File: src/rtl/xadc_drp_sequencer_if.sv
`default_nettype none
// ==== xadc_drp_sequencer_if : XADC DRP read bus, sequencer is master | rev 1.0 ====
interface xadc_drp_sequencer_if;
   logic        den;
   logic        dwe;
   logic [6:0]  daddr;
   logic [15:0] drp_do;
   logic        drdy;

   modport master (output den, dwe, daddr, input drp_do, drdy);
   modport slave  (input den, dwe, daddr, output drp_do, drdy);
endinterface
`default_nettype wire

File: src/rtl/xadc_drp_sequencer.sv
`default_nettype none
// ==== xadc_drp_sequencer : round-robin XADC DRP channel reader with watchdog | rev 1.0 ====
module xadc_drp_sequencer #(
   parameter logic [6:0]  ADDR0          = 7'h1E,
   parameter logic [6:0]  ADDR1          = 7'h17,
   parameter logic [6:0]  ADDR2          = 7'h1F,
   parameter logic [6:0]  ADDR3          = 7'h16,
   parameter int unsigned TIMEOUT_CYCLES = 255
) (
   input  wire logic              clk,
   input  wire logic              resetn,
   input  wire logic [3:0]        ch_enable,
   input  wire logic              eoc,
   xadc_drp_sequencer_if.master   drp,
   output logic [47:0]            ch_data,
   output logic [11:0]            sample_data,
   output logic [1:0]             sample_ch,
   output logic                   sample_valid,
   output logic                   busy,
   output logic                   timeout_err,
   input  wire logic              err_clear
);

   localparam logic [1:0]  c_st_idle  = 2'd0;
   localparam logic [1:0]  c_st_issue = 2'd1;
   localparam logic [1:0]  c_st_wait  = 2'd2;
   localparam logic [15:0] c_timeout  = 16'(TIMEOUT_CYCLES);

   logic [1:0]  r_state;
   logic [1:0]  w_next;
   logic [1:0]  r_last_ch;
   logic [1:0]  w_sel_ch;
   logic [6:0]  w_sel_addr;
   logic [15:0] r_wdog;
   logic        w_start;
   logic        w_capture;
   logic        w_expire;

   logic        r_den;
   logic        r_busy;
   logic [6:0]  r_daddr;
   logic [47:0] r_ch_data;
   logic [11:0] r_sample_data;
   logic [1:0]  r_sample_ch;
   logic        r_sample_valid;
   logic        r_timeout_err;
   logic        w_unused_lsb;

   // Scan last_ch+4 down to last_ch+1 so the nearest enabled successor wins.
   always_comb begin
      w_sel_ch = r_last_ch;
      for (int k = 4; k >= 1; k--) begin
         if (ch_enable[r_last_ch + 2'(k)]) begin
            w_sel_ch = r_last_ch + 2'(k);
         end
      end
   end

   always_comb begin
      w_sel_addr = ADDR0;
      case (w_sel_ch)
         2'd1:    w_sel_addr = ADDR1;
         2'd2:    w_sel_addr = ADDR2;
         2'd3:    w_sel_addr = ADDR3;
         default: w_sel_addr = ADDR0;
      endcase
   end

   always_ff @(posedge clk) begin
      if (!resetn) begin
         r_state <= c_st_idle;
      end else begin
         r_state <= w_next;
      end
   end

   always_comb begin
      w_next = r_state;
      case (r_state)
         c_st_idle: begin
            if (eoc && (ch_enable != 4'b0000)) begin
               w_next = c_st_issue;
            end
         end
         c_st_issue: w_next = c_st_wait;
         c_st_wait: begin
            if (drp.drdy || (r_wdog == c_timeout)) begin
               w_next = c_st_idle;
            end
         end
         default: w_next = c_st_idle;
      endcase
   end

   always_comb begin
      w_start   = (r_state == c_st_idle) && eoc && (ch_enable != 4'b0000);
      w_capture = (r_state == c_st_wait) && drp.drdy;
      w_expire  = (r_state == c_st_wait) && !drp.drdy && (r_wdog == c_timeout);
   end

   always_ff @(posedge clk) begin
      if (!resetn) begin
         r_den          <= 1'b0;
         r_busy         <= 1'b0;
         r_daddr        <= 7'h00;
         r_last_ch      <= 2'd3;
         r_wdog         <= 16'h0000;
         r_ch_data      <= 48'h0;
         r_sample_data  <= 12'h000;
         r_sample_ch    <= 2'd0;
         r_sample_valid <= 1'b0;
         r_timeout_err  <= 1'b0;
      end else begin
         r_den          <= (w_next == c_st_issue);
         r_busy         <= (w_next != c_st_idle);
         r_sample_valid <= w_capture;
         if (w_start) begin
            r_daddr   <= w_sel_addr;
            r_last_ch <= w_sel_ch;
         end
         if (r_state == c_st_issue) begin
            r_wdog <= 16'h0000;
         end else if ((r_state == c_st_wait) && !drp.drdy && !w_expire) begin
            r_wdog <= r_wdog + 16'd1;
         end
         // last_ch still names the in-flight channel while waiting for drdy.
         if (w_capture) begin
            for (int i = 0; i < 4; i++) begin
               if (r_last_ch == 2'(i)) begin
                  r_ch_data[12*i +: 12] <= drp.drp_do[15:4];
               end
            end
            r_sample_data <= drp.drp_do[15:4];
            r_sample_ch   <= r_last_ch;
         end
         if (w_expire) begin
            r_timeout_err <= 1'b1;
         end else if (err_clear) begin
            r_timeout_err <= 1'b0;
         end
      end
   end

   assign w_unused_lsb = ^drp.drp_do[3:0];

   assign drp.den      = r_den;
   assign drp.dwe      = 1'b0;
   assign drp.daddr    = r_daddr;
   assign ch_data      = r_ch_data;
   assign sample_data  = r_sample_data;
   assign sample_ch    = r_sample_ch;
   assign sample_valid = r_sample_valid;
   assign busy         = r_busy;
   assign timeout_err  = r_timeout_err;

endmodule
`default_nettype wire

File: src/flat_wrapper.sv
// flat-port wrapper written by rule: the top's interface ports become plain ports
module xadc_drp_sequencer_flat 
#(
   parameter logic [6:0]  ADDR0          = 7'h1E,
   parameter logic [6:0]  ADDR1          = 7'h17,
   parameter logic [6:0]  ADDR2          = 7'h1F,
   parameter logic [6:0]  ADDR3          = 7'h16,
   parameter int unsigned TIMEOUT_CYCLES = 255
)
  (clk, resetn, ch_enable, eoc, ch_data, sample_data, sample_ch, sample_valid, busy, timeout_err, err_clear, drp_den, drp_dwe, drp_daddr, drp_drp_do, drp_drdy);
  xadc_drp_sequencer_if drp_i ();
  input  wire logic clk;
  input  wire logic resetn;
  input  wire logic [3:0] ch_enable;
  input  wire logic eoc;
  output logic [47:0] ch_data;
  output logic [11:0] sample_data;
  output logic [1:0] sample_ch;
  output logic sample_valid;
  output logic busy;
  output logic timeout_err;
  input  wire logic err_clear;
  output wire logic [$bits(drp_i.den)-1:0] drp_den;
  output wire logic [$bits(drp_i.dwe)-1:0] drp_dwe;
  output wire logic [$bits(drp_i.daddr)-1:0] drp_daddr;
  input wire logic [$bits(drp_i.drp_do)-1:0] drp_drp_do;
  input wire logic [$bits(drp_i.drdy)-1:0] drp_drdy;
  assign drp_den = drp_i.den;
  assign drp_dwe = drp_i.dwe;
  assign drp_daddr = drp_i.daddr;
  assign drp_i.drp_do = drp_drp_do;
  assign drp_i.drdy = drp_drdy;
  xadc_drp_sequencer #(.ADDR0(ADDR0), .ADDR1(ADDR1), .ADDR2(ADDR2), .ADDR3(ADDR3), .TIMEOUT_CYCLES(TIMEOUT_CYCLES)) u_core (.clk(clk), .resetn(resetn), .ch_enable(ch_enable), .eoc(eoc), .drp(drp_i), .ch_data(ch_data), .sample_data(sample_data), .sample_ch(sample_ch), .sample_valid(sample_valid), .busy(busy), .timeout_err(timeout_err), .err_clear(err_clear));
endmodule
File: config.mk
export PLATFORM = ihp-sg13g2
export DESIGN_NAME = xadc_drp_sequencer_flat
export DESIGN_NICKNAME = d
export VERILOG_FILES = /design/src/rtl/xadc_drp_sequencer_if.sv /design/src/rtl/xadc_drp_sequencer.sv /design/src/flat_wrapper.sv
export SDC_FILE = /design/constraint.sdc
export NUM_CORES = 1
export LEC_CHECK = 0
export BUFFER_PORTS_ARGS = -buffer_cell sg13g2_buf_4
export CAP_MARGIN = 20
export CORE_MARGIN = 24
export CORE_UTILIZATION = 40
export CTS_BUF_LIST = sg13g2_buf_4
export DETAILED_ROUTE_END_ITERATION = 7
export HOLD_SLACK_MARGIN = 0.08
export PLACE_DENSITY = 0.71
export RECOVER_POWER = 25
export SYNTH_ARGS = -nofsm -noshare
export SYNTH_HDL_FRONTEND = slang
export SYNTH_SLANG_ARGS = --single-unit
File: constraint.sdc
create_clock -name clk -period 1.5 [get_ports clk]
set_clock_uncertainty 0.1 [all_clocks]
set_input_delay 0.075 -clock clk [delete_from_list [all_inputs] [get_ports clk]]
set_output_delay 0.075 -clock clk [all_outputs]
set_load 0.03 [all_outputs]
After elaboration in Yosys (flattened, before gate mapping):

Cells that the tools add are included.

* reduce and logical (&&, ||, !) cells: 20
* equal/unequal tests: 10
* divide/modulo/power cells: 0
* $lt $le $gt $ge: 3
* bitwise logic cells: 1
* $mul: 0
* multiplexer cells: 15
* shift operators: 0
* add/sub/neg operators: 4

Operator list (number)
* $add 16x1->16 const B: 1
* $eq 16x8->1 const B: 1
* $pmux 4 s3: 1
* $eq 2x2->1 const B: 5
* $mux 2: 5
* $lt 2x3->1 const B: 3
* $eq 2x1->1 const B: 4
* $reduce_and 2->1: 4
* $logic_and 1x1->1: 7
* $bmux 1 s2: 3
* $pmux 2 s3: 1
* $mux 1: 5
* $add 2x2->2 const B: 2
* $logic_not 2->1: 2
* $reduce_bool 2->1: 2
* $reduce_bool 4->1: 1
* $add 2x1->2 const B: 1
* $logic_not 1->1: 2
* $reduce_or 2->1: 1
* $logic_or 1x1->1: 1
* $not 1->1: 1

* logic and storage cells: 67
* memory bits (writable): 0
* ROM bits: 0
* flip-flop bits (word level): 93
* bits of input ports: 25
* latch bits: 0
* output and inout bits: 74
* memories kept: 0

Depth between registers and ports, before layout:

Gate-level depths: netlist of the first run.

* depth in word-level cells: 8
* mapped depth: 8
* depth with buffers taken out: 5

Worst setup path before layout of the first run:

No wires, ideal clock.

* path type: reg2reg
* from: register u_core.r_state[0]
* to: register u_core.r_ch_data[34] (netlist: u_core.ch_data[34])
* cell stages (with the launch flop): 9
* slack: 161 ps
* setup time: 126 ps
* buffers on the path: 3
* data required time: 1274 ps
* arrival time: 1112 ps
* path through: dfrbpq_1 -> nand3b_1 -> buf_1 -> or2_1 -> buf_2 -> nor2_1 -> buf_1 -> nand2_1 -> a21oi_1

* longest elaborated chain between the ends: 3

Ends and longest elaborated chain
* start, declared: RTL line xadc_drp_sequencer.sv:29 `logic [1:0] r_state;`
* start signal, assigned: RTL line xadc_drp_sequencer.sv:71 `r_state <= c_st_idle;`
* start signal, assigned: RTL line xadc_drp_sequencer.sv:73 `r_state <= w_next;`
* $eq 2x2->1: RTL line xadc_drp_sequencer.sv:97 `w_capture = (r_state == c_st_wait) && drp.drdy;`
* $logic_and 1x1->1: RTL line xadc_drp_sequencer.sv:97
* $reduce_and 2->1 (no source line)
* end signal, assigned by index: RTL line xadc_drp_sequencer.sv:130 `r_ch_data[12*i +: 12] <= drp.drp_do[15:4];`
* end, declared: RTL line xadc_drp_sequencer.sv:42 `logic [47:0] r_ch_data;`

No other way between the ends.
A chain may end at the register's enable or synchronous reset.

Worst setup path in the final report of the first run:

* from: register u_core.r_wdog[2]
* to: register u_core.r_wdog[15]

* longest elaborated chain between the ends: 4
* elaborated cells on any way between the ends: 5

Ends and longest elaborated chain
* start, declared: RTL line xadc_drp_sequencer.sv:34 `logic [15:0] r_wdog;`
* start signal, assigned: RTL line xadc_drp_sequencer.sv:124 `r_wdog <= r_wdog + 16'd1;`
* branches (longest 4 deep; another with $add 16x1->16)

Several ways; the timed one is not identified.

==> results.yml, run 1 <==
route:
  detail_route.vias_per_cell: 5.25
  dr.pass1.iters: 4
  post_detailed_routing_wire_length_um: 15900
  detail_route.wirelength.metal2_um: 8480
  routed-wl-metal3_um: 7210
  drc_errors: 0
  dr.first_iter.drc_count: 177
  postRouteAntennaNets: 0
  metal4_wirelength_um: 165
  wl_per_cell_um: 24.0
  route.vias.total: 3465
clocking:
  cts_bufs_inserted: 17
  cts.htree.levels: 4
  cts_tree: "built"
  clock_sinks: 88
  cts-root-to-sink-buffers: 2
  cts-resized-gates: 0
  cts.reportedPaths.clkPinSlew_ns: 0.05
  clk-insertion-delay-late_ns: 0.29
  root_buffer: "buf_4"
sta:
  tightestPinTransition_ns: 0.348
  rsz0062_at_grt: "yes"
  fmax_mhz: 710
  finalWorstPathRequiredPeriod_ns: 1.41
  finalMaxSlewViolations: 0
  setup_viols_final: 0
  hold_slack_ns: 0.124
  number_of_max_fanout_violations_in_the_final_report: 1
  post-route-period-util_pct: 93.9
  timing.final.hold_violations: 0
  maxSlewHeadroom_pct: 86.1
  postLayoutSetupSlackWorst_ns: 0.0922
synth:
  yosys_register_bits: 88
  yosysMostFrequentCell: "dfrbpq_1"
  syn_area_um2: 7240
  synth_top_cell_area_share_pct: 59.5
  synth_cells: 425
  postSynth.topFlopCell: "dfrbpq_1"
  synth_cell_type_count: 30
  yosysTopAreaCell: "dfrbpq_1"
  ys_seq_area_share_pct: 59.5
  yosysWarnings: 1
  postSynthAreaPerCell_um2: 17.0
  yosys-top-cells-count: "dfrbpq_1 (88), nand2_1 (85), a21oi_1 (69)"
  synth_top_cells_by_area: "dfrbpq_1 (60%), a21oi_1 (8.6%), nand2_1 (8.5%)"
floorplan:
  floorplan.rows: 34
  initial_core_utilization_pct: 41.9
  tap_cells: 0
  fp.dieW_um: 183
  pin_count: 99
  design.core.area_um2: 17300
  fp.dieArea_um2: 33300
  chipHeight_um: 183
power:
  p_per_area_nw_per_um2: 465
  max-vdd-ir-drop_mv: 11.0
  power_leakage_uw: 0.516
critical_path:
  crit_path_start_kind: "flop"
  path_max_fanout: 5
  worstPathRequired_ns: 1.56
  setup.worst_path.class: "flop to flop"
  timing.critical_path.arrival_ns: 1.47
  cp-end-kind: "flop"
global_route:
  grt_start_max_net_pins: 17
  antenna_found_initial: 0
  grt_pass1_vias: 3613
  overflow: 0
  grt_pass1_wl_um: 24500
  all_layer_global_routing_usage_pct: 6.52
outcome:
  outcome: "finished, violations left"
  failed_checks: "fanout limit"
finish:
  final_cells: 660
  synthToLayoutAreaGrowth_pct: 32.9
  count_of_inserted_antenna_diode_cells: 0
  final_nets: 679
  stdcell_area_um2: 9630
  drive_gt1_share_pct: 11.5
  finish.utilization_pct: 55.7
placed_design:
  pre_cts_worst_setup_slack_ns: 0.0767
  dpl.hpwl_um: 12500
  io_buffers: 91
  place.gp.congestion: 0.538
  dpl_cell_area_um2: 9280
  place.detailed.instances: 613
job:
  max_cap_viol_count: 0
min_path:
  min_path_type: "input port to flop"
[sequential cells by signal (all words and copies together), names as in the netlist]
register,cells
u_core.r_state,2
u_core.sample_data,12
u_core.sample_ch,2
u_core.ch_data,48
u_core.r_wdog,16
u_core.drp.daddr,3
u_core.timeout_err,1
u_core.busy,1
u_core.sample_valid,1
u_core.r_last_ch,2
[cells by family after synthesis]
logic type / synth area share, %
other: 0.200
buffers and inverters: 3.73
flip-flops: 59.5
AO/OA/AOI/OAI: 13.2
AND/OR/NAND/NOR: 21.1
multiplexers: 0.251
XOR/XNOR: 2.00
[worst max-delay path, stage by stage (launching register included)]
cell and delay [ns]:
dfrbpq_1 0.22, nand4_1 0.21, nor4_2 0.29, nand3_1 0.20, or3_1 0.17, a21oi_1 0.08
[area by class of cell]
cell class / instances / area, µm²
inverter: 8 / 43.5
fill: 996 / 7650
clock inverter: 8 / 43.5
multi-input combinational: 297 / 2650
tie: 91 / 660
timing repair buffer: 151 / 1670
sequential: 88 / 4310
clock buffer: 17 / 247
[metrics by stage]
step / total power (µW) / TNS, ns
final: 4470 / 0
after global routing: 4640 / -0.0347
after CTS: 4510 / 0
after detailed placement: 3540 / 0
after global placement: 3530 / 0
after floorplan: 3410 / 0
[path summary, 6_finish.rpt]
kind | slack (ns) | startpoint | to | cells after the start
max | 0.09 | u_core.r_wdog[2]$_SDFFE_PP0P_ | u_core.r_wdog[15]$_SDFFE_PP0P_ | 5
min | 0.12 | ch_enable[2] | u_core.drp.daddr[0]$_SDFFE_PN0P_ | 5
max reg2reg | 0.09 | u_core.r_wdog[2]$_SDFFE_PP0P_ | u_core.r_wdog[15]$_SDFFE_PP0P_ | 5
min reg2reg | 0.20 | u_core.sample_data[6]$_SDFFE_PN0P_ | u_core.sample_data[6]$_SDFFE_PN0P_ | 2
[power breakdown]
group	internal, µW	total, µW	switching, µW
logic	119	301	183
clock network	429	950	521
registers	3200	3220	17.6
[repair_timing]
| action | 4_1_cts | 5_1_grt |
|---|---|---|
| hold endpoints to repair | 81 | 0 |
| endpoints found under the setup margin | 0 | 25 |
| hold buffers | 18 | 0 |
| setup buffers | 0 | 4 |
[layer usage]
layer | up-vias | track usage (%) | share of wire (%)
Metal3 | 49 | 10.4 | 45
Metal4 | 0 | 0 | 1.0
Metal2 | 1552 | 16.3 | 53
Metal1 | 1864 | - | -
Metal5 | - | 0 | 0
[layout by cell type, fill, tap and decap left out, drive strengths merged]
cell type / count
or4: 3
nand2: 85
nand4: 5
or2: 3
and4: 2
a21oi: 69
nand2b: 31
inv: 16
dfrbpq: 88
dlygate4sd3: 18
or3: 2
buf: 150
nor2: 20
nor2b: 3
nor4: 5
mux2: 1
xor2: 9
o21ai: 34
xnor2: 1
nand3: 10
and2: 4
tiehi: 88
nand3b: 2
a22oi: 1
and3: 1
nor3: 5
a21o: 1
tielo: 3
(Power assumes the default switching activity.)
==> inputs of run 2 (changes only) <==
Settings changed: TNS_END_PERCENT set to 5.
Clock period 1.5 ns to 1.7 ns, I/O delays scaled along.
==> run 2 against run 1 <==
- the flow still finishes with violations (fanout limit)
- first-iteration DRC count shrank 29%
- utilization is 0.50 points lower
- non-clock buffer count is 6 lower
- via count is 2.1% lower
- sequential power fell by 12%
- routed wire length shrank 2.6%
- global-route usage about the same
- cell count is 0.91% lower
- sequential cell count stayed put
- die area unchanged
==> results.yml, run 2 (synthesis results as in run 1) <==
min_path:
  min_path_type: "input port to flop"
finish:
  stdcell_area_um2: 9540
  layout_common_cells: "dfrbpq_1 (88), tiehi (88), nand2_1 (85), buf_1 (75)"
  synthToLayoutAreaGrowth_pct: 31.7
  count_of_inserted_antenna_diode_cells: 0
  finish.utilization_pct: 55.2
  drive_gt1_share_pct: 10.9
  regArea_um2: 4310
  multi_input_comb_area_um2: 2650
  largest_reg_flops: 48
  fill_cells: 996
  final_nets: 673
outcome:
  failed_checks: "fanout limit"
  outcome: "finished, violations left"
critical_path:
  crit_path_max_incr_delay_ns: 0.33
  crit_slowest_cell: "o21ai_1"
  worstPathRequired_ns: 1.78
  timing.critical_path.arrival_ns: 1.54
  cp-end-kind: "flop"
  cp_top_family: "simple AND/OR/NAND/NOR gates"
  path_max_fanout: 6
  number_of_buffer_and_inverter_instances_along_the_worst_setup_path: 0
  critPathMostFrequentCell: "nand3_1"
  crit_path_start_kind: "flop"
  setup.worst_path.class: "flop to flop"
  cell_by_cell_listing_of_the_critical_path: "nor4_1 > nand3_1 > o21ai_1 > nand3_1 > and2_1"
route:
  drc_errors: 0
  dr.first_iter.drc_count: 125
  route.vias.total: 3392
  dr.pass1.iters: 6
  postRouteAntennaNets: 0
  post_detailed_routing_wire_length_um: 15400
  wl_per_cell_um: 23.6
  detail_route.vias_per_cell: 5.19
global_route:
  grt_pass1_wl_um: 24400
  antenna_found_initial: 0
  all_layer_global_routing_usage_pct: 6.50
  grt_start_max_net_pins: 17
  grt_pass1_vias: 3658
  overflow: 0
placed_design:
  place.gp.congestion: 0.540
  dpl_cell_area_um2: 9250
  io_buffers: 91
  dpl.hpwl_um: 12200
floorplan:
  fp.dieArea_um2: 33300
  design.core.area_um2: 17300
  pin_count: 99
  tap_cells: 0
  fp.dieW_um: 183
  chipHeight_um: 183
  floorplan.rows: 34
  initial_core_utilization_pct: 41.9
sta:
  fmax_mhz: 683
  rsz0062_at_grt: "no"
  number_of_max_fanout_violations_in_the_final_report: 1
  setup_viols_final: 0
  setup_tns_ns: 0
  finalWorstPathRequiredPeriod_ns: 1.46
  maxSlewHeadroom_pct: 85.5
  finalMaxSlewViolations: 0
  hold_slack_ns: 0.0965
  post-route-period-util_pct: 86.1
  tightestPinTransition_ns: 0.365
  timing.final.hold_violations: 0
clocking:
  clock_sinks: 88
  root_buffer: "buf_4"
  cts.htree.levels: 4
  cts-root-to-sink-buffers: 2
  cts_setup_buffers: 0
  cts-resized-gates: 0
  cts_bufs_inserted: 17
  clk-insertion-delay-late_ns: 0.29
  cts_hold_repair.buffers: 17
  cts.reportedPaths.clkPinSlew_ns: 0.05
  cts_tree: "built"
power:
  power_leakage_uw: 0.522
  max-vdd-ir-drop_mv: 2.82
  p_per_area_nw_per_um2: 413
job:
  max_cap_viol_count: 0
## run 2: area by class of cell
class | instances | area share (%)
tie | 91 | 6.92
clock inverter | 8 | 0.457
sequential | 88 | 45.2
clock buffer | 17 | 2.59
multi-input combinational | 297 | 27.8
timing repair buffer | 145 | 16.6
inverter | 8 | 0.457
## run 2: worst reg2reg max path, delay by kind of cell (launching register included)
| kind | cells | stage delay, ns |
|---|---|---|
| flip-flops | 1 | 0.22 |
| AO/OA/AOI/OAI | 1 | 0.33 |
| AND/OR/NAND/NOR | 4 | 0.70 |
## run 2: power by group
part / switching (µW) / internal, µW / total (µW)
sequential: 14.3 / 2830 / 2840
combinational: 159 / 98.8 / 258
clock: 462 / 379 / 841
total: 635 / 3310 / 3940
## run 2: path summary, 6_finish.rpt
path         slack, ns                                  to  cells after the start                               start
max               0.24              u_core.busy$_SDFF_PN0_                      5       u_core.r_wdog[8]$_SDFFE_PP0P_
min                0.1    u_core.r_last_ch[1]$_SDFFE_PN1P_                      5                        ch_enable[2]
max reg2reg       0.24              u_core.busy$_SDFF_PN0_                      5       u_core.r_wdog[8]$_SDFFE_PP0P_
min reg2reg       0.20  u_core.sample_data[2]$_SDFFE_PN0P_                      2  u_core.sample_data[2]$_SDFFE_PN0P_
## run 2: through the flow
step,std cells,total power [µW],setup slack [ns]
after floorplan,514,3010,0.361
after global placement,612,3120,0.295
after detailed placement,612,3120,0.274
after CTS,654,3970,0.248
after global routing,654,4090,0.110
final,654,3940,0.236
## run 2: routing by layer
metal	GRT usage [%]	routed length, µm	vias up
Metal5	0	0	-
Metal4	0	201	0
Metal3	10.7	7000	51
Metal2	15.8	8240	1487
Metal1	-	-	1854
==> inputs of run 3 (changes only) <==
Settings changed: PLACE_DENSITY 0.71 to 0.74.
Clock period 1.7 ns to 1.25 ns, I/O delays scaled along.
==> run 3 against run 2 <==
- the flow finishes with violations (fanout limit, setup timing)
- total power increased by 38%
- combinational power grew 48%
- critical endpoint is now u_core.r_wdog[10]$_SDFFE_PP0P_
- highest routed layer unchanged
- worst setup slack got worse by 0.24 ns
==> results.yml, run 3 (synthesis results as in run 1) <==
route:
  detail_route.wirelength.metal2_um: 9460
  detail_route.vias_per_cell: 5.17
  drc_errors: 0
  route.vias.total: 3566
  post_detailed_routing_wire_length_um: 16900
  metal4_wirelength_um: 315
  postRouteAntennaNets: 0
  dr.pass1.iters: 4
  routed-wl-metal3_um: 7140
  wl_per_cell_um: 24.5
  dr.first_iter.drc_count: 113
sta:
  finalWorstPathRequiredPeriod_ns: 1.25
  fmax_mhz: 799
  post-route-period-util_pct: 100
  tightestPinTransition_ns: 0.195
  rsz0062_at_grt: "yes"
  maxSlewHeadroom_pct: 92.2
  timing.final.hold_violations: 0
  postLayoutSetupSlackWorst_ns: -0.00181
  finalMaxSlewViolations: 0
  number_of_max_fanout_violations_in_the_final_report: 1
  setup_viols_final: 1
floorplan:
  tap_cells: 0
  design.core.area_um2: 17300
  initial_core_utilization_pct: 41.9
  fp.dieW_um: 183
  pin_count: 99
  fp.dieArea_um2: 33300
  chipHeight_um: 183
  floorplan.rows: 34
global_route:
  antenna_found_initial: 0
  overflow: 0
  all_layer_global_routing_usage_pct: 6.92
  grt_pass1_vias: 3699
  grt_pass1_wl_um: 25900
  grt_start_max_net_pins: 17
critical_path:
  r2r_setup_slack_ns: -0.002
  crit_path_start_kind: "flop"
  worst_r2r_dst: "u_core.r_wdog[10]$_SDFFE_PP0P_"
  crit_slowest_cell: "nor4_2"
  number_of_buffer_and_inverter_instances_along_the_worst_setup_path: 1
  worstSetupPathDepth: 6
  cp_top_family: "simple AND/OR/NAND/NOR gates"
  path_max_fanout: 7
  setup.worst_path.class: "flop to flop"
  rr_startpoint: "u_core.r_wdog[1]$_SDFFE_PP0P_"
  worstSetupEndpoint: "u_core.r_wdog[10]$_SDFFE_PP0P_"
  r2r.worst_path.cells: 6
  timing.critical_path.from: "u_core.r_wdog[1]$_SDFFE_PP0P_"
  crit_path_max_incr_delay_ns: 0.23
  cp-end-kind: "flop"
  timing.critical_path.arrival_ns: 1.32
  cell_by_cell_listing_of_the_critical_path: "nand4_1 > nor4_2 > buf_2 > nand3_1 > xor2_1 > nor2_1"
  worstPathRequired_ns: 1.32
finish:
  stdcell_area_um2: 10000
  fill_cells: 930
  layout_common_cells: "tiehi (88), dfrbpq_1 (86), nand2_1 (85), buf_4 (85)"
  multi_input_comb_area_um2: 2680
  largest_reg_flops: 48
  count_of_inserted_antenna_diode_cells: 0
  commonest_non_fill_non_tap_cell_in_the_layout: "tiehi"
  synthToLayoutAreaGrowth_pct: 38.6
  regArea_um2: 4310
  final_nets: 702
  drive_gt1_share_pct: 15.9
placed_design:
  place.gp.congestion: 0.547
  io_buffers: 91
  dpl.hpwl_um: 13400
  dpl_cell_area_um2: 9470
clocking:
  cts_bufs_inserted: 17
  clock_sinks: 88
  clk-insertion-delay-late_ns: 0.29
  cts.htree.levels: 4
  cts.reportedPaths.clkPinSlew_ns: 0.05
  root_buffer: "buf_4"
  cts-root-to-sink-buffers: 2
  cts_tree: "built"
min_path:
  min_path_type: "input port to flop"
outcome:
  outcome: "finished, violations left"
  failed_checks: "fanout limit, setup timing"
power:
  power_leakage_uw: 0.511
  max-vdd-ir-drop_mv: 7.46
  p_per_area_nw_per_um2: 543
  power.total_uw: 5450
job:
  max_cap_viol_count: 0
[run 3: metrics by stage]
step           util, %  setup WS [ns]  TNS (ns)  std cells  hold slack (ns)
2_1_floorplan        -        -0.0418   -0.0418        514           0.0683
3_3_place_gp      54.8         0.0260         0        635            0.145
3_5_place_dp      54.8        -0.0587    -0.254        635            0.143
4_1_cts           58.8       -0.00668   -0.0168        687           0.0826
5_1_grt           58.1         -0.118     -3.45        690           0.0808
6_report          58.1       -0.00181  -0.00181        690            0.103
[run 3: timing repair]
item,in CTS,in global routing
hold buffers,20,0
setup buffers,0,3
pin swaps,1,9
gates resized for setup,7,9
endpoints found under the setup margin,32,68
cloned,0,0
endpoints found under the hold margin,78,0
[run 3: worst min-delay path by stage]
stage	start	end	slack, ns	depth (start not counted)
floorplan	drp_drp_do[4]	u_core.ch_data[0]$_SDFFE_PN0P_	0.07	2
global placement	resetn	u_core.r_last_ch[1]$_SDFFE_PN1P_	0.15	2
detailed placement	resetn	u_core.r_last_ch[1]$_SDFFE_PN1P_	0.14	2
CTS	ch_enable[3]	u_core.r_last_ch[1]$_SDFFE_PN1P_	0.08	5
global route	ch_enable[3]	u_core.r_last_ch[1]$_SDFFE_PN1P_	0.08	5
finish	ch_enable[2]	u_core.r_last_ch[1]$_SDFFE_PN1P_	0.10	5
[run 3: worst min-delay path, stage by stage]
cell and delay [ns]:
buf_4 0.07, nor2_1 0.09, o21ai_1 0.10, nand3_1 0.06, nand3_1 0.07
[run 3: layout make-up]
cell class / instances / area share [%]
Inverter: 8 / 0.434
Multi-Input combinational cell: 297 / 26.7
Tie cell: 91 / 6.58
Clock inverter: 15 / 0.813
Timing Repair Buffer: 174 / 20.0
Sequential cell: 88 / 43.0
Clock buffer: 17 / 2.46
[run 3: layer usage]
metal / global-route usage [%] / up-vias / share of wire [%]
Metal2: 18.1 / 1588 / 56
Metal3: 10.4 / 54 / 42
Metal1: - / 1924 / -
Metal4: 0 / 0 / 1.9
Metal5: 0 / - / 0
[run 3: report_power, final]
part | switching [µW] | internal (µW)
logic | 229 | 152
registers | 19.8 | 3840
clock network | 673 | 533
